==> src/rtl/ro_puf_sequencer_pkg.sv <==
// Shared types and constants for the ring-oscillator PUF sequencer.
package ro_puf_sequencer_pkg;

    typedef enum logic [2:0] {
        StIdle,
        StLoad,
        StMeasure,
        StSample,
        StDone
    } state_e;

    localparam int unsigned ChallengeWidth = 8;
    localparam int unsigned VoteRepeats    = 3;
    localparam int unsigned TimerWidth     = 16;

endpackage

==> src/rtl/puf_window_timer.sv <==
// Loadable down-counter; done is high while the count sits at zero.
module puf_window_timer
    import ro_puf_sequencer_pkg::*;
(
    input  logic                  clk,
    input  logic                  reset,
    input  logic                  load,
    input  logic [TimerWidth-1:0] load_value,
    output logic                  done
);

    logic [TimerWidth-1:0] count_q, count_d;

    always_comb begin
        count_d = count_q;
        if (load) begin
            count_d = load_value;
        end else if (count_q != '0) begin
            count_d = count_q - 1'b1;
        end
    end

    always_ff @(posedge clk or posedge reset) begin
        if (reset) begin
            count_q <= '0;
        end else begin
            count_q <= count_d;
        end
    end

    assign done = (count_q == '0);

endmodule

==> src/rtl/ro_puf_sequencer.sv <==
// Sequences a one-bit RO PUF cell to build a multi-bit response word.
// Optional PUF_MAJORITY_VOTE_EN: three measurements per bit, majority-voted.
module ro_puf_sequencer
    import ro_puf_sequencer_pkg::*;
#(
    parameter int unsigned RESP_BITS  = 16,
    parameter int unsigned WINDOW     = 1024,
    parameter int unsigned RST_CYCLES = 4
) (
    input  logic                      clk,
    input  logic                      reset,
    input  logic                      start,
    input  logic [ChallengeWidth-1:0] base_challenge,
    output logic                      busy,
    output logic [ChallengeWidth-1:0] challenge,
    output logic                      puf_reset,
    input  logic                      puf_out,
    output logic [RESP_BITS-1:0]      response,
    output logic                      resp_valid,
    input  logic                      resp_ready
);

    localparam int unsigned KW = (RESP_BITS > 1) ? $clog2(RESP_BITS) : 1;
    localparam logic [KW-1:0] LastK = KW'(RESP_BITS - 1);
    // Timer counts load_value..0, so an interval of N cycles loads N-1.
    localparam logic [TimerWidth-1:0] RstLoad = TimerWidth'(RST_CYCLES - 1);
    localparam logic [TimerWidth-1:0] WinLoad = TimerWidth'(WINDOW - 1);

    state_e                    state_q, state_d;
    logic [KW-1:0]             k_q, k_d;
    logic [ChallengeWidth-1:0] base_q, base_d;
    logic [ChallengeWidth-1:0] challenge_q, challenge_d;
    logic [RESP_BITS-1:0]      response_q, response_d;
    logic                      timer_load;
    logic [TimerWidth-1:0]     timer_value;
    logic                      timer_done;
    logic                      last_rep;
    logic                      sample_bit;

    puf_window_timer u_timer (
        .clk        (clk),
        .reset      (reset),
        .load       (timer_load),
        .load_value (timer_value),
        .done       (timer_done)
    );

`ifdef PUF_MAJORITY_VOTE_EN
    logic [1:0] rep_q, rep_d;
    logic [1:0] ones_q, ones_d;

    assign last_rep   = (rep_q == 2'(VoteRepeats - 1));
    assign sample_bit = ((ones_q + {1'b0, puf_out}) >= 2'd2);

    always_comb begin
        rep_d  = rep_q;
        ones_d = ones_q;
        if (state_q == StIdle && start) begin
            rep_d  = '0;
            ones_d = '0;
        end else if (state_q == StSample) begin
            if (last_rep) begin
                rep_d  = '0;
                ones_d = '0;
            end else begin
                rep_d  = rep_q + 1'b1;
                ones_d = ones_q + {1'b0, puf_out};
            end
        end
    end

    always_ff @(posedge clk or posedge reset) begin
        if (reset) begin
            rep_q  <= '0;
            ones_q <= '0;
        end else begin
            rep_q  <= rep_d;
            ones_q <= ones_d;
        end
    end
`else
    assign last_rep   = 1'b1;
    assign sample_bit = puf_out;
`endif

    always_comb begin
        state_d     = state_q;
        k_d         = k_q;
        base_d      = base_q;
        challenge_d = challenge_q;
        response_d  = response_q;
        timer_load  = 1'b0;
        timer_value = RstLoad;
        unique case (state_q)
            StIdle: begin
                if (start) begin
                    base_d      = base_challenge;
                    challenge_d = base_challenge;
                    k_d         = '0;
                    response_d  = '0;
                    timer_load  = 1'b1;
                    state_d     = StLoad;
                end
            end
            StLoad: begin
                if (timer_done) begin
                    timer_load  = 1'b1;
                    timer_value = WinLoad;
                    state_d     = StMeasure;
                end
            end
            StMeasure: begin
                if (timer_done) begin
                    state_d = StSample;
                end
            end
            StSample: begin
                // Default: re-measure (vote repeat) or move to the next bit.
                timer_load = 1'b1;
                state_d    = StLoad;
                if (last_rep) begin
                    response_d[k_q] = sample_bit;
                    if (k_q == LastK) begin
                        timer_load = 1'b0;
                        state_d    = StDone;
                    end else begin
                        k_d         = k_q + 1'b1;
                        challenge_d = base_q + 8'(k_q) + 8'd1;
                    end
                end
            end
            StDone: begin
                if (resp_ready) begin
                    state_d = StIdle;
                end
            end
            default: state_d = StIdle;
        endcase
    end

    always_ff @(posedge clk or posedge reset) begin
        if (reset) begin
            state_q     <= StIdle;
            k_q         <= '0;
            base_q      <= '0;
            challenge_q <= '0;
            response_q  <= '0;
        end else begin
            state_q     <= state_d;
            k_q         <= k_d;
            base_q      <= base_d;
            challenge_q <= challenge_d;
            response_q  <= response_d;
        end
    end

    always_comb begin
        busy       = (state_q != StIdle);
        resp_valid = (state_q == StDone);
        puf_reset  = (state_q == StIdle) || (state_q == StLoad) || (state_q == StDone);
        challenge  = challenge_q;
        response   = response_q;
    end

endmodule

==> config.mk <==
export PLATFORM = asap7
export DESIGN_NAME = ro_puf_sequencer
export DESIGN_NICKNAME = d
export VERILOG_FILES = /design/src/rtl/ro_puf_sequencer_pkg.sv /design/src/rtl/puf_window_timer.sv /design/src/rtl/ro_puf_sequencer.sv
export SDC_FILE = /design/constraint.sdc
export NUM_CORES = 1
export LEC_CHECK = 0
export ABC_AREA = 1
export BUFFER_PORTS_ARGS = -buffer_cell BUFx2_ASAP7_75t_R
export CORE_MARGIN = 2
export CORE_UTILIZATION = 40
export CORNER = BC
export DETAILED_ROUTE_END_ITERATION = 16
export RECOVER_POWER = 25
export SYNTH_ARGS = -nofsm -noshare
export SYNTH_HDL_FRONTEND = slang
export SYNTH_SLANG_ARGS = --single-unit
==> constraint.sdc <==
# times in ps, capacitances in fF
create_clock -name clk -period 250 [get_ports clk]
set_input_delay 0 -clock clk [delete_from_list [all_inputs] [get_ports clk]]
set_output_delay 0 -clock clk [all_outputs]
set_load 2 [all_outputs]
==> asap7_excerpts/config.mk <==
# Excerpt of asap7/config.mk
# A value set with ?= is a default, which the design's own settings replace.
export DONT_USE_CELLS          = *x1p*_ASAP7* *xp*_ASAP7*
export DONT_USE_CELLS          += SDF* ICG*
export IO_PLACER_H             ?= M4
export IO_PLACER_V             ?= M5
export MIN_ROUTING_LAYER       ?= M2
export MIN_CLK_ROUTING_LAYER   ?= M4
export MAX_ROUTING_LAYER       ?= M7
==> asap7_excerpts/tech.lef <==
# Excerpt of asap7/lef/asap7_tech_1x_201209.lef
LAYER M1
  TYPE ROUTING ;
  DIRECTION VERTICAL ;
  PITCH 0.036 ;
  WIDTH 0.018 ;
END M1
LAYER M2
  TYPE ROUTING ;
  DIRECTION HORIZONTAL ;
  WIDTH 0.018 ;
  PITCH 0.045 0.036 ;
END M2
LAYER M3
  TYPE ROUTING ;
  DIRECTION VERTICAL ;
  PITCH 0.036 ;
  WIDTH 0.018 ;
END M3
LAYER M4
  TYPE ROUTING ;
  DIRECTION HORIZONTAL ;
  PITCH 0.048 ;
  WIDTH 0.024 ;
END M4
LAYER M5
  TYPE ROUTING ;
  DIRECTION VERTICAL ;
  PITCH 0.048 ;
  WIDTH 0.024 ;
END M5
LAYER M6
  TYPE ROUTING ;
  DIRECTION HORIZONTAL ;
  PITCH 0.064 ;
  WIDTH 0.032 ;
END M6
LAYER M7
  TYPE ROUTING ;
  DIRECTION VERTICAL ;
  PITCH 0.064 ;
  WIDTH 0.032 ;
  TYPE ROUTING ;
  DIRECTION VERTICAL ;
END M7
# Excerpt of asap7/lef/asap7sc7p5t_28_R_1x_220121a.lef
SITE asap7sc7p5t
  CLASS CORE ;
  SIZE 0.054 BY 0.270 ;
END asap7sc7p5t
==> asap7_excerpts/setRC.tcl <==
# Excerpt of asap7/setRC.tcl
# Resistance in kohm and capacitance in fF, per um of wire. Final timing uses extracted values instead.
set_layer_rc -layer M2 -resistance 4.62311E-02 -capacitance 1.84542E-01
set_layer_rc -layer M3 -resistance 3.63251E-02 -capacitance 1.53955E-01
set_layer_rc -layer M4 -resistance 2.03083E-02 -capacitance 1.89434E-01
set_layer_rc -layer M5 -resistance 1.93005E-02 -capacitance 1.71593E-01
set_layer_rc -layer M6 -resistance 1.18619E-02 -capacitance 1.76146E-01
set_layer_rc -layer M7 -resistance 1.25311E-02 -capacitance 1.47030E-01
set_wire_rc -signal -resistance 3.23151E-02 -capacitance 1.73323E-01
set_wire_rc -clock -resistance 5.13971E-02 -capacitance 1.44549E-01
==> asap7_excerpts/cells.lib <==
/* Excerpt of the cell library that the flow read, with its values unchanged. It holds, for a
   selection of cell families, the type with the most instances after synthesis of the first run.
   Some cells of the worst setup path after synthesis of the first run are included. Delay tables
   are given for some arcs of that path. Of an arc's conditions, only those that set its delay on
   the path are kept. The other tables are samples, cut to their first index points. Units and
   nominal conditions, the same in each file, are given once. Other cells, attributes and tables are
   omitted. */
/* asap7/lib/NLDM/asap7sc7p5t_INVBUF_RVT_FF_nldm_220122.lib.gz */
library (asap7sc7p5t_INVBUF_RVT_FF_nldm_211120) {
  delay_model : table_lookup;
  capacitive_load_unit (1,ff);
  leakage_power_unit : "1pW";
  time_unit : "1ps";
  voltage_unit : "1V";
  nom_temperature : 0;
  nom_voltage : 0.77;
  operating_conditions (PVT_0P77V_0C) {
    process : 1;
    temperature : 0;
    voltage : 0.77;
  }
  cell (INVx1_ASAP7_75t_R) {
    area : 0.04374;
    leakage_power () {
      value : 32.6162;
    }
    pin (Y) {
      direction : output;
      function : "!A";
    }
    pin (A) {
      direction : input;
      capacitance : 0.683716;
    }
  }
}
/* asap7/lib/NLDM/asap7sc7p5t_OA_RVT_FF_nldm_211120.lib.gz */
library (asap7sc7p5t_OA_RVT_FF_nldm_211120) {
  lu_table_template (delay_template_7x7_x1) {
    variable_1 : input_net_transition;
    variable_2 : total_output_net_capacitance;
  }
  power_lut_template (power_template_7x7_x1) {
    variable_1 : input_transition_time;
    variable_2 : total_output_net_capacitance;
  }
  cell (OAI21x1_ASAP7_75t_R) {
    area : 0.11664;
    leakage_power () {
      value : 91.5746;
    }
    pin (Y) {
      direction : output;
      function : "(!A1 * !A2) + (!B)";
      timing () {
        related_pin : "A2";
        timing_sense : negative_unate;
        timing_type : combinational;
        cell_rise (delay_template_7x7_x1) {
          index_1 ("5, 10, 20, 40, 80, 160, 320");
          index_2 ("0.72, 1.44, 2.88, 5.76, 11.52, 23.04, 46.08");
          values ( \
            "7.62249, 9.5004, 13.1941, 20.5259, 35.1274, 64.3086, 122.646", \
            "8.79694, 10.7015, 14.4116, 21.754, 36.3768, 65.5727, 123.861", \
            "10.6223, 12.7978, 16.8088, 24.1873, 38.8103, 68.0325, 126.366", \
            "13.2696, 15.9262, 20.5735, 28.794, 43.4584, 72.717, 131.206", \
            "17.2274, 20.5181, 26.2519, 36.0986, 52.9224, 82.4706, 140.835", \
            "23.354, 27.4966, 34.5892, 46.7621, 66.4664, 100.974, 160.968", \
            "32.9131, 38.2257, 47.4283, 62.7154, 87.3468, 128.026, 197.173" \
          );
        }
      }
      internal_power () {
        related_pin : "B";
        when : "(!A1 * A2)";
        rise_power (power_template_7x7_x1) {
          index_1 ("5, 10, 20");
          index_2 ("0.72, 1.44");
          values ( \
            "0.448331, 0.457", \
            "0.437945, 0.443176", \
            "0.438069, 0.442039" \
          );
        }
      }
    }
    pin (A1) {
      direction : input;
      capacitance : 1.23921;
    }
    pin (A2) {
      direction : input;
      capacitance : 1.07892;
    }
    pin (B) {
      direction : input;
      capacitance : 1.37889;
    }
  }
}
/* asap7/lib/NLDM/asap7sc7p5t_SIMPLE_RVT_FF_nldm_211120.lib.gz */
library (asap7sc7p5t_SIMPLE_RVT_FF_nldm_250407) {
  lu_table_template (delay_template_7x7) {
    variable_1 : input_net_transition;
    variable_2 : total_output_net_capacitance;
  }
  cell (FAx1_ASAP7_75t_R) {
    area : 0.20412;
    pin (CON) {
      direction : output;
      function : "(!A * !B) + (!A * !CI) + (!B * !CI)";
      timing () {
        related_pin : "A";
        timing_sense : negative_unate;
        timing_type : combinational;
        when : "(B * !CI)";
        cell_rise (delay_template_7x7) {
          index_1 ("5, 10, 20, 40, 80, 160, 320");
          index_2 ("0.72, 1.44, 2.88, 5.76, 11.52, 23.04, 46.08");
          values ( \
            "14.0461, 17.826, 25.3027, 40.1653, 69.8588, 129.158, 247.807", \
            "15.4004, 19.193, 26.6919, 41.5799, 71.2777, 130.575, 249.227", \
            "17.8778, 21.6702, 29.188, 44.1122, 73.8166, 133.172, 251.794", \
            "21.6388, 25.9933, 33.9715, 48.9465, 78.7115, 138.073, 256.703", \
            "27.0701, 32.2789, 41.6533, 58.1938, 88.3049, 147.743, 266.43", \
            "34.8214, 41.4563, 52.8938, 72.6557, 106.498, 167.01, 285.841", \
            "46.884, 55.0603, 69.4359, 94.0629, 134.407, 203.157, 324.664" \
          );
        }
      }
    }
    pin (SN) {
      direction : output;
      function : "(A * B * !CI) + (A * !B * CI) + (!A * B * CI) + (!A * !B * !CI)";
    }
    pin (A) {
      direction : input;
      capacitance : 2.04328;
    }
    pin (B) {
      direction : input;
      capacitance : 2.24198;
    }
    pin (CI) {
      direction : input;
      capacitance : 1.65129;
    }
  }
}
/* asap7/lib/NLDM/asap7sc7p5t_SEQ_RVT_FF_nldm_220123.lib */
library (asap7sc7p5t_SEQ_RVT_FF_nldm_220123) {
  power_lut_template (passive_power_template_7x1) {
    variable_1 : input_transition_time;
  }
  cell (DFFASRHQNx1_ASAP7_75t_R) {
    area : 0.37908;
    leakage_power () {
      value : 190.671;
    }
    pin (QN) {
      direction : output;
      function : "IQN";
    }
    pin (CLK) {
      direction : input;
      capacitance : 0.503152;
      internal_power () {
        when : "(!D * !RESETN * !SETN * !QN)";
        rise_power (passive_power_template_7x1) {
          index_1 ("5, 10");
          values ( \
            "0.3345, 0.32966" \
          );
        }
      }
    }
    pin (D) {
      direction : input;
      capacitance : 0.623429;
    }
    pin (RESETN) {
      direction : input;
      capacitance : 0.802909;
    }
    pin (SETN) {
      direction : input;
      capacitance : 1.16446;
    }
    ff (IQN,IQNN) {
      clear : "!SETN";
      clocked_on : "CLK";
      next_state : "!D";
      preset : "!RESETN";
    }
  }
}
---- The excerpt's cells in the synthesized netlist of the first run ----
instances and area
  library cell      number  total area (um^2)
  DFFASRHQNx1       55      20.849
  INVx1             55      2.406
  OAI21x1           27      3.149
  FAx1              1       0.204
  other types (33)  212     22.234
  all cells         350     48.843

---- Cell delays on the worst setup path before layout of the first run ----
Ideal clock, no wire load.
start of the path
  path kind ............................... register to register
  launch clock arrival .................... 0.0 ps
arc by arc
  library cell  arc        edges         input transition (ps)  fanout  output load (fF)  arc delay (ps)
  DFFASRHQNx1   CLK -> QN  rise -> rise  0.0                    1       0.69              35.3
  BUFx3         A -> Y     rise -> rise  13.3                   9       7.17              19.9
  INVx1         A -> Y     rise -> fall  17.5                   9       7.83              25.2
  FAx1          A -> CON   fall -> rise  40.4                   3       2.54              32.2
  INVx1         A -> Y     rise -> fall  47.4                   2       1.90              15.6
  NAND3x1       C -> Y     fall -> rise  19.5                   2       1.71              18.6
  AOI21x1       A2 -> Y    rise -> fall  21.9                   2       2.50              12.7
  NAND3x1       A -> Y     fall -> rise  18.2                   1       1.09              12.1
  AOI21x1       A2 -> Y    rise -> fall  17.6                   1       1.08              8.8
  OAI21x1       A2 -> Y    fall -> rise  15.1                   1       0.62              9.5
at the end point
  arrival time ............................ 189.7 ps
  required time ........................... 234.9 ps
  slack ................................... 45.3 ps

==> out/metrics.cfg, run 1 <==
[clocking]
ctsHoldBuffers = 30
path_clk_slew_ps = 23
clkSinkCount = 55
cts_resized = 0
worstSkewPairLatency_ps = 45
clock-root-buffer = BUFx4
cts_buffers = 5
cts_max_path_buffers = 2
post-cts-setup-buffers = 0
htreeDepth = 2
cts_tree = done

[sta]
fin_skew_ps = 3.291
fin_crit_sh = 0.8952
holdWs_ps = 2.709
setup_viol = 0
slew_headroom = 0.3998
rsz0062_at_grt = no
final.setup.tns_ps = 0
maxSlewViolCount = 0
fmax_mhz = 4468
period_minus_slack_ps = 223.8
final_hold_viol_count = 0
worst_pin_slew_ps = 192.1

[outcome]
status = finished, final reports clean

[pwr]
power.total_mw = 1.784
leakagePower_nw = 28.71
ir_worst_vdd_mv = 8.861
power_density_nw_per_um2 = 30090

[finish]
fillCellCount = 671
stdcell_count = 559
area.growth.synth_to_final_pct = 21.37
layout-drive-gt1-share = 0.2881
nets = 492
n_antenna_cell = 0
final_util = 0.5007

[worst_setup_path]
cp-start-kind = flip-flop
crit_fanout = 9
end_kind = flip-flop
setup.worst_path.class = flip-flop to flip-flop
critical_path_arrival_ps = 256
worstPathRequired_ps = 282

[synthesis]
avgSynthCellArea_um2 = 0.1396
synthCells = 350
ys_seq_area_frac = 0.4269
synth_compound_area_frac = 0.2296
yosys.area_share.adder = 0.004179
synth_xor_area_frac = 0.02955
synth-simple-area-share = 0.2301
synth-seq-cells = 55
ys_types = 37
yosysWarnings = 1
syn-cell-area_um2 = 48.84
synth_comb_area_leader = simple AND/OR/NAND/NOR gates

[drt]
drt_iter0_drc = 104
vias = 3499
drc = 0
routedWlPerCell_um = 1.764
firstDrtPassIters = 2
via_per_inst = 6.259
ant_nets = 0
routed_wl_um = 986

[placement]
portBuffers = 39
dp_hpwl_um = 712.1
place_congestion = 0.5465
dp.cells = 519

[floorplan]
die-area_um2 = 226.5
rows = 40
initial_core_util = 0.4126
pin_count = 40
core_um2 = 118.4
dieWidth_um = 15.05
dieHeight_um = 15.05

[global_route]
track_usage = 0.05241
grt_pass1_wl_um = 1589
grt_start_max_net_pins = 56
first_global_vias = 3166
gr-total-overflow = 0

[run]
maxCapViolations = 0

[hold_path]
hp-class = primary input to flip-flop

==> kinds of logic after synthesis <==
group                      after synthesis
and+or+nand+nor                        113
AOI/OAI and AO/OA                       98
buffers and inverters                   73
DFF                                     55
xor gates and xnor gates                 9
adders and majority gates                1
other                                    1
==> worst max-delay path, stage by stage (launching register included) <==
cell         delay, ps
DFFASRHQNx1         61
NOR2x1              27
AO21x2              30
NAND2x2             21
AOI21x1             28
NAND2x2             20
INVx2               13
NOR2x2               8
==> state kept, by name, indices dropped and copies added, names as in the netlist <==
register and flops:
base_q 8, k_q 4, u_timer.count_q 16, response 16, challenge 8, state_q 3
==> layout make-up <==
cell class | count | area [um^2] | share of cell area
Tie cell | 55 | 2.406 | 0.04058
Sequential cell | 55 | 20.85 | 0.3517
Tap cell | 80 | 2.333 | 0.03935
Timing Repair Buffer | 81 | 6.036 | 0.1018
Inverter | 59 | 2.654 | 0.04476
Clock buffer | 7 | 0.8165 | 0.01377
Multi-Input combinational cell | 221 | 24.10 | 0.4065
Clock inverter | 1 | 0.08748 | 0.001476
==> metal layers <==
| metal | share of wire | GRT usage | up-vias | wire length [um] |
|---|---|---|---|---|
| M1 | - | - | 1354 | - |
| M2 | 0.42 | 0.1267 | 1962 | 415 |
| M3 | 0.47 | 0.09772 | 162 | 459 |
| M4 | 0.095 | 0.02172 | 21 | 94 |
| M5 | 0.016 | 0.01040 | 0 | 16 |
| M6 | 0 | 0 | 0 | 0 |
| M7 | 0 | 0 | - | 0 |
==> cells in the final DEF, fill, tap and decap left out, types with 5 or more instances in the layout <==
master,n
AND2x2,10
AND3x1,17
AO21x1,25
AOI21x1,15
BUFx2,73
BUFx3,9
BUFx4,5
DFFASRHQNx1,55
INVx1,55
NAND2x1,24
NAND2x2,6
NAND3x1,5
NOR2x1,25
NOR2x2,5
OA21x2,8
OAI21x1,27
OAI22x1,14
OR4x1,9
TIEHIx1,55
XOR2x2,7
==> synthesized netlist by cell type, drive strengths merged <==
cell type	count	share of area
FA	1	0.0042
OA211	1	0.0024
NAND3	5	0.016
AOI21	15	0.036
OAI22	14	0.042
XOR2	7	0.023
DFFASRHQN	55	0.43
BUF	14	0.024
AND3	19	0.035
OR4	9	0.019
INV	59	0.054
AND2	11	0.021
AND4	4	0.0087
OR3	2	0.0036
OA21	8	0.017
AO21	26	0.047
AO32	2	0.0048
TIEHI	1	0.00090
OAI21	27	0.064
NAND2	30	0.061
OR2	1	0.0018
NOR2	30	0.060
XNOR2	2	0.0066
OR5	2	0.0048
AOI22	2	0.0060
AOI211	3	0.011
==> through the flow <==
stage | area [um^2] | setup WS [ps]
after floorplan | 51.21 | 45.28
after global placement | 56.06 | 34.08
after detailed placement | 56.06 | 30.53
after CTS | 59.15 | 27.16
after global routing | 59.28 | 20.52
final | 59.28 | 26.21
==> worst paths after layout <==
check,endpoint,slack [ps],start,depth (start not counted)
setup / recovery,u_timer.count_q[11]$_DFFE_PP0P_,26,k_q[0]$_DFFE_PP0P_,7
hold / removal,base_q[1]$_DFFE_PP0P_,3,base_challenge[1],5
setup reg to reg,u_timer.count_q[11]$_DFFE_PP0P_,26,k_q[0]$_DFFE_PP0P_,7
hold reg to reg,u_timer.count_q[15]$_DFFE_PP0P_,40,u_timer.count_q[15]$_DFFE_PP0P_,1
max in group asynchronous,u_timer.count_q[5]$_DFFE_PP0P_,182,reset,5
min in group asynchronous,u_timer.count_q[12]$_DFFE_PP0P_,24,reset,5
==> power by group <==
part,internal (mW),switching [mW]
clock,0.0832,0.110
combinational,0.439,0.621
sequential,0.423,0.107
(Power assumes the default switching activity.)
==> run 2: changes to the inputs <==
--- a/config.mk
+++ b/config.mk
@@ -11,6 +11,7 @@
 export CORE_UTILIZATION = 40
 export CORNER = BC
 export DETAILED_ROUTE_END_ITERATION = 16
+export MAX_ROUTING_LAYER = M5
 export RECOVER_POWER = 25
 export SYNTH_ARGS = -nofsm -noshare
 export SYNTH_HDL_FRONTEND = slang
==> run 2 against run 1 <==
Net effect: sequential cell count is the same; non-clock buffer count shrank 1; clock-buffer cell count is the same; critical endpoint unchanged; critical path type unchanged.
==> out/metrics.cfg, run 2 (synthesis gave the netlist of run 1 again) <==
[drt]
wl_m3_um = 447  ; was 459 um
firstDrtPassIters = 4  ; was 2
wl_m2_um = 411  ; was 415 um
routedWlPerCell_um = 1.735  ; was 1.764 um
drt_iter0_drc = 45  ; was 104
dr_wl_m4_um = 90  ; was 94 um
ant_nets = 0  ; unchanged
routed_wl_um = 968  ; was 986 um
vias = 3447  ; was 3499
drc = 0  ; unchanged
via_per_inst = 6.177  ; was 6.259

[sta]
setup_viol = 0  ; unchanged
slew_headroom = 0.4398  ; was 0.3998
period_minus_slack_ps = 222.8  ; was 223.8 ps
fmax_mhz = 4488  ; was 4468 MHz
fin_crit_sh = 0.8913  ; was 0.8952
maxSlewViolCount = 0  ; unchanged
worst_pin_slew_ps = 179.3  ; was 192.1 ps
fin_skew_ps = 3.583  ; was 3.291 ps
rsz0062_at_grt = no  ; unchanged
final.setup.tns_ps = 0  ; unchanged
final_hold_viol_count = 0  ; unchanged

[worst_setup_path]
path_cells = NOR2x1 > AO21x2 > NAND2x2 > AOI21x1 > NAND2x2 > INVx2 > NOR2x2  ; unchanged
crit_top_cell = NAND2x2  ; unchanged
cp.depth = 7  ; unchanged
cp_slowest_stage_delay_ps = 61  ; about the same
cpMaxStageDelayCell = DFFASRHQNx1  ; unchanged
cpLargestDelayFamily = simple AND/OR/NAND/NOR gates  ; unchanged
worstPathRequired_ps = 283  ; was 282 ps
end_kind = flip-flop  ; unchanged
cp-start-kind = flip-flop  ; unchanged
r2r_cells = 7  ; unchanged
critical_path_arrival_ps = 256  ; about the same
critical_path_buf_inv_count = 1  ; unchanged
setup.worst_path.class = flip-flop to flip-flop  ; unchanged
crit_fanout = 9  ; unchanged

[clocking]
worstSkewPairLatency_ps = 45  ; about the same
clkSinkCount = 55  ; unchanged
cts_tree = done  ; unchanged
cts_buffers = 5  ; unchanged
path_clk_slew_ps = 23  ; about the same
post-cts-setup-buffers = 0  ; unchanged
htreeDepth = 2  ; unchanged
cts_max_path_buffers = 2  ; unchanged
clock-root-buffer = BUFx4  ; unchanged

[pwr]
ir_worst_vdd_mv = 9.120  ; was 8.861 mV
power_density_nw_per_um2 = 30230  ; was 30090 nW/um^2
leakagePower_nw = 28.76  ; was 28.71 nW

[global_route]
grt_start_max_net_pins = 56  ; unchanged
track_usage = 0.06842  ; was 0.05241
grt_pass1_wl_um = 1585  ; was 1589 um
gr-total-overflow = 0  ; unchanged
first_global_vias = 3205  ; was 3166

[placement]
place_congestion = 0.6132  ; was 0.5465
portBuffers = 39  ; unchanged
dp_hpwl_um = 717  ; was 712.1 um

[run]
maxCapViolations = 0  ; unchanged

[floorplan]
rows = 40  ; unchanged
dieHeight_um = 15.05  ; unchanged
die-area_um2 = 226.5  ; unchanged
pin_count = 40  ; unchanged
core_um2 = 118.4  ; unchanged
dieWidth_um = 15.05  ; unchanged
initial_core_util = 0.4126  ; unchanged

[finish]
final_util = 0.5009  ; was 0.5007
n_antenna_cell = 0  ; unchanged
layout_common_cells = 71 x BUFx2, 55 x INVx1, 55 x DFFASRHQNx1, 55 x TIEHIx1, 27 x OAI21x1  ; was 73 x BUFx2, 55 x INVx1, 55 x DFFASRHQNx1, 55 x TIEHIx1, 27 x OAI21x1
fillCellCount = 659  ; was 671
nets = 491  ; was 492
layout-drive-gt1-share = 0.2866  ; was 0.2881
final_common_cell = BUFx2  ; unchanged
area.growth.synth_to_final_pct = 21.40  ; was 21.37%

[outcome]
status = finished, final reports clean  ; unchanged

[hold_path]
min_path_cells = 5  ; unchanged
hp-class = primary input to flip-flop  ; unchanged

run 2: cell count changes in the layout (fill, tap and decap cells not counted):
cell,change
BUFx2,-2
BUFx8,+1
INVx3,+1
INVx4,-1
run 2: worst paths after layout:
| check | from | end | slack (ps) |
|---|---|---|---|
| hold reg to reg | u_timer.count_q[15]$_DFFE_PP0P_ | u_timer.count_q[15]$_DFFE_PP0P_ | 38 |
| min in group asynchronous | reset | u_timer.count_q[12]$_DFFE_PP0P_ | 19 |
| max in group asynchronous | reset | u_timer.count_q[15]$_DFFE_PP0P_ | 198 |
| setup reg to reg | k_q[0]$_DFFE_PP0P_ | u_timer.count_q[11]$_DFFE_PP0P_ | 27 |
| setup / recovery | k_q[0]$_DFFE_PP0P_ | u_timer.count_q[11]$_DFFE_PP0P_ | 27 |
| hold / removal | base_challenge[1] | base_q[1]$_DFFE_PP0P_ | 3 |
run 2: power breakdown:
part / switching, mW / internal, mW / total, mW
registers: 0.107 / 0.423 / 0.530
logic: 0.621 / 0.439 / 1.06
clock network: 0.107 / 0.0955 / 0.203
total: 0.835 / 0.958 / 1.79
run 2: per-stage QoR:
step / power [mW] / setup WS, ps / cells / cell area, um^2 / hold WS (ps)
3_5_place_dp: 1.584 / 30.45 / 519 / 56.06 / 17.27
6_report: 1.792 / 27.18 / 558 / 59.30 / 2.580
4_1_cts: 1.804 / 27.34 / 557 / 59.24 / 0.4393
5_1_grt: 1.869 / 18.20 / 558 / 59.30 / 0.9753
3_3_place_gp: 1.576 / 34.15 / 519 / 56.06 / 17.10
2_1_floorplan: 1.454 / 45.28 / 404 / 51.21 / 2.409
run 2: worst reg2reg max path: stages, from the launching register on:
cell	delay [ps]
DFFASRHQNx1	61
NOR2x1	27
AO21x2	30
NAND2x2	22
AOI21x1	30
NAND2x2	21
INVx2	13
NOR2x2	8
run 2: timing repair:
item / in CTS / in global routing
hold buffers: 30 / 1
resized for setup: 0 / 0
hold endpoints to repair: 84 / 3
run 2: per-layer routing:
| metal | vias up | global-route usage | share of wire |
|---|---|---|---|
| M1 | 1352 | - | - |
| M2 | 1928 | 0.1268 | 0.42 |
| M3 | 145 | 0.09483 | 0.46 |
| M4 | 22 | 0.02465 | 0.093 |
| M5 | 0 | 0.01163 | 0.020 |
| M6 | 0 | - | 0 |
| M7 | - | - | 0 |
run 2: final cells by class:
cell class / instances / area [um^2] / area share
inverter: 59 / 2.654 / 0.04475
timing repair buffer: 80 / 5.963 / 0.1006
tie: 55 / 2.406 / 0.04057
tap: 80 / 2.333 / 0.03934
sequential: 55 / 20.85 / 0.3516
clock inverter: 1 / 0.07290 / 0.001229
clock buffer: 7 / 0.9185 / 0.01549
multi-input combinational: 221 / 24.10 / 0.4064
==> run 3: changes to the inputs <==
--- a/config.mk
+++ b/config.mk
@@ -12,6 +12,7 @@
 export CORNER = BC
 export DETAILED_ROUTE_END_ITERATION = 16
 export MAX_ROUTING_LAYER = M5
+export PLACE_DENSITY_LB_ADDON = 0.1
 export RECOVER_POWER = 25
 export SYNTH_ARGS = -nofsm -noshare
 export SYNTH_HDL_FRONTEND = slang
==> run 3 against run 2 <==
Net effect: register-to-register slack got worse by 4 ps; clock skew decreased by 0.64 ps; clock-buffer cell count stayed put; power is 0.26% lower; sequential power is essentially flat; sequential cell count did not move; combinational power about the same; wire length is 3.0% higher; maximum frequency decreased by 1.7%; setup slack worse by 3.8 ps; utilization decreased by 0.12 points; design area shrank 0.25%.
==> out/metrics.cfg, run 3 (synthesis gave the netlist of run 1 again) <==
[clocking]
path_clk_slew_ps = 22  ; was 23 ps
worstSkewPairLatency_ps = 45  ; about the same
htreeDepth = 2  ; unchanged
cts_buffers = 5  ; unchanged
cts_max_path_buffers = 2  ; unchanged
clock-root-buffer = BUFx4  ; unchanged
cts_resized = 0  ; unchanged
clkSinkCount = 55  ; unchanged
cts_tree = done  ; unchanged

[finish]
final_util = 0.4996  ; was 0.5009
area.growth.synth_to_final_pct = 21.10  ; was 21.40%
layout-drive-gt1-share = 0.2836  ; was 0.2866
nets = 490  ; was 491
layout_common_cells = 70 x BUFx2, 55 x INVx1, 55 x DFFASRHQNx1, 55 x TIEHIx1, 27 x OAI21x1  ; was 71 x BUFx2, 55 x INVx1, 55 x DFFASRHQNx1, 55 x TIEHIx1, 27 x OAI21x1
n_antenna_cell = 0  ; unchanged
final_common_cell = BUFx2  ; unchanged

[sta]
slew_headroom = 0.4310  ; was 0.4398
worst_pin_slew_ps = 182.1  ; was 179.3 ps
fmax_mhz = 4412  ; was 4488 MHz
setup_viol = 0  ; unchanged
rsz0062_at_grt = no  ; unchanged
fin_crit_sh = 0.9066  ; was 0.8913
fin_skew_ps = 2.940  ; was 3.583 ps
maxSlewViolCount = 0  ; unchanged
period_minus_slack_ps = 226.7  ; was 222.8 ps
final.setup.tns_ps = 0  ; unchanged
final_hold_viol_count = 0  ; unchanged

[worst_setup_path]
crit_fanout = 9  ; unchanged
r2r_cells = 7  ; unchanged
cpMaxStageDelayCell = DFFASRHQNx1  ; unchanged
setup.worst_path.class = flip-flop to flip-flop  ; unchanged
cp_slowest_stage_delay_ps = 63  ; was 61 ps
cpLargestDelayFamily = simple AND/OR/NAND/NOR gates  ; unchanged
critical_path_arrival_ps = 259  ; was 256 ps
regToRegEndpoint = u_timer.count_q[11]$_DFFE_PP0P_  ; unchanged
end_kind = flip-flop  ; unchanged
cp-start-kind = flip-flop  ; unchanged
r2r_setup_slack_ps = 23  ; was 27 ps
crit_top_cell = NAND2x2  ; unchanged
worstPathRequired_ps = 282  ; was 283 ps
path_cells = AND3x2 > NAND2x2 > NAND2x2 > AOI21x1 > NAND2x2 > INVx2 > NOR2x2  ; was NOR2x1 > AO21x2 > NAND2x2 > AOI21x1 > NAND2x2 > INVx2 > NOR2x2
critical_path_buf_inv_count = 1  ; unchanged
reg2reg_from = state_q[1]$_DFFE_PP0P_  ; was k_q[0]$_DFFE_PP0P_

[hold_path]
hold_path_startpoint = puf_out  ; was base_challenge[1]
min_path_cells = 4  ; was 5
hp-class = primary input to flip-flop  ; unchanged
hold_end = response[7]$_DFFE_PP0P_  ; was base_q[1]$_DFFE_PP0P_

[global_route]
grt_start_max_net_pins = 56  ; unchanged
gr-total-overflow = 0  ; unchanged
grt_pass1_wl_um = 1591  ; was 1585 um
first_global_vias = 3191  ; was 3205
track_usage = 0.06969  ; was 0.06842

[floorplan]
core_um2 = 118.4  ; unchanged
dieHeight_um = 15.05  ; unchanged
dieWidth_um = 15.05  ; unchanged
pin_count = 40  ; unchanged
die-area_um2 = 226.5  ; unchanged
initial_core_util = 0.4126  ; unchanged
rows = 40  ; unchanged

[placement]
dp_hpwl_um = 725.2  ; was 717 um
portBuffers = 39  ; unchanged
place_congestion = 0.6036  ; was 0.6132

[outcome]
status = finished, final reports clean  ; unchanged

[drt]
via_per_inst = 6.257  ; was 6.177
routed_wl_um = 997  ; was 968 um
ant_nets = 0  ; unchanged
vias = 3479  ; was 3447
firstDrtPassIters = 3  ; was 4
routedWlPerCell_um = 1.793  ; was 1.735 um
drc = 0  ; unchanged
drt_iter0_drc = 49  ; was 45

[pwr]
leakagePower_nw = 28.64  ; was 28.76 nW
power_density_nw_per_um2 = 30220  ; was 30230 nW/um^2
ir_worst_vdd_mv = 8.998  ; was 9.120 mV

[run]
maxCapViolations = 0  ; unchanged

[run 3: cell count changes in the layout (fill, tap and decap cells not counted)]
| cell | before | now |
|---|---|---|
| BUFx2 | 71 | 70 |
| INVx3 | 2 | 1 |
[run 3: how the worst max path moves through the flow]
stage	startpoint	end	slack, ps	cells after the start
final	state_q[1]$_DFFE_PP0P_	u_timer.count_q[11]$_DFFE_PP0P_	23	7
after global routing	state_q[1]$_DFFE_PP0P_	u_timer.count_q[11]$_DFFE_PP0P_	12	7
after CTS	state_q[1]$_DFFE_PP0P_	u_timer.count_q[11]$_DFFE_PP0P_	26	7
after detailed placement	state_q[1]$_DFFE_PP0P_	u_timer.count_q[11]$_DFFE_PP0P_	28	7
after global placement	state_q[1]$_DFFE_PP0P_	u_timer.count_q[11]$_DFFE_PP0P_	33	7
after floorplan	k_q[1]$_DFFE_PP0P_	challenge[7]$_DFFE_PP0P_	45	9
[run 3: worst reg2reg max path, delay by kind of cell, from the launching register on]
family	cells	stage delay, ps
AO/OA/AOI/OAI	1	29
buffers and inverters	1	13
flip-flops	1	63
AND/OR/NAND/NOR	5	110
[run 3: power by group]
part,leakage (nW),total (mW),internal [mW],switching [mW]
clock,0.761,0.197,0.0934,0.104
combinational,22.0,1.06,0.439,0.622
sequential,5.91,0.530,0.423,0.107
[run 3: metrics by stage]
step	hold WS [ps]	instance area (um^2)	std cells	power [mW]	worst slack, ps
2_1_floorplan	2.409	51.21	404	1.454	45.28
3_3_place_gp	17.21	56.06	519	1.581	32.79
3_5_place_dp	17.56	56.06	519	1.587	27.90
4_1_cts	0.003234	59.09	555	1.802	25.64
5_1_grt	0.2540	59.15	556	1.864	12.10
6_report	0.8695	59.15	556	1.788	23.35
[run 3: area by class of cell]
cell class | count | area (um^2)
timing repair buffer | 79 | 5.890
tap | 80 | 2.333
clock buffer | 7 | 0.9185
multi-input combinational | 221 | 24.10
tie | 55 | 2.406
sequential | 55 | 20.85
inverter | 59 | 2.654
fill | 653 | 59.24
[run 3: timing repair]
item	CTS	global route
endpoints found under the hold margin	84	1
setup buffers	0	0
endpoints found under the setup margin	0	0
hold buffers	29	1
[run 3: metal layers]
| metal | track usage | wire length [um] | up-vias |
|---|---|---|---|
| M4 | 0.02051 | 80 | 24 |
| M2 | 0.1266 | 413 | 1971 |
| M7 | - | 0 | - |
| M3 | 0.1003 | 476 | 135 |
| M5 | 0.01428 | 27 | 0 |
| M6 | - | 0 | 0 |
| M1 | - | - | 1349 |
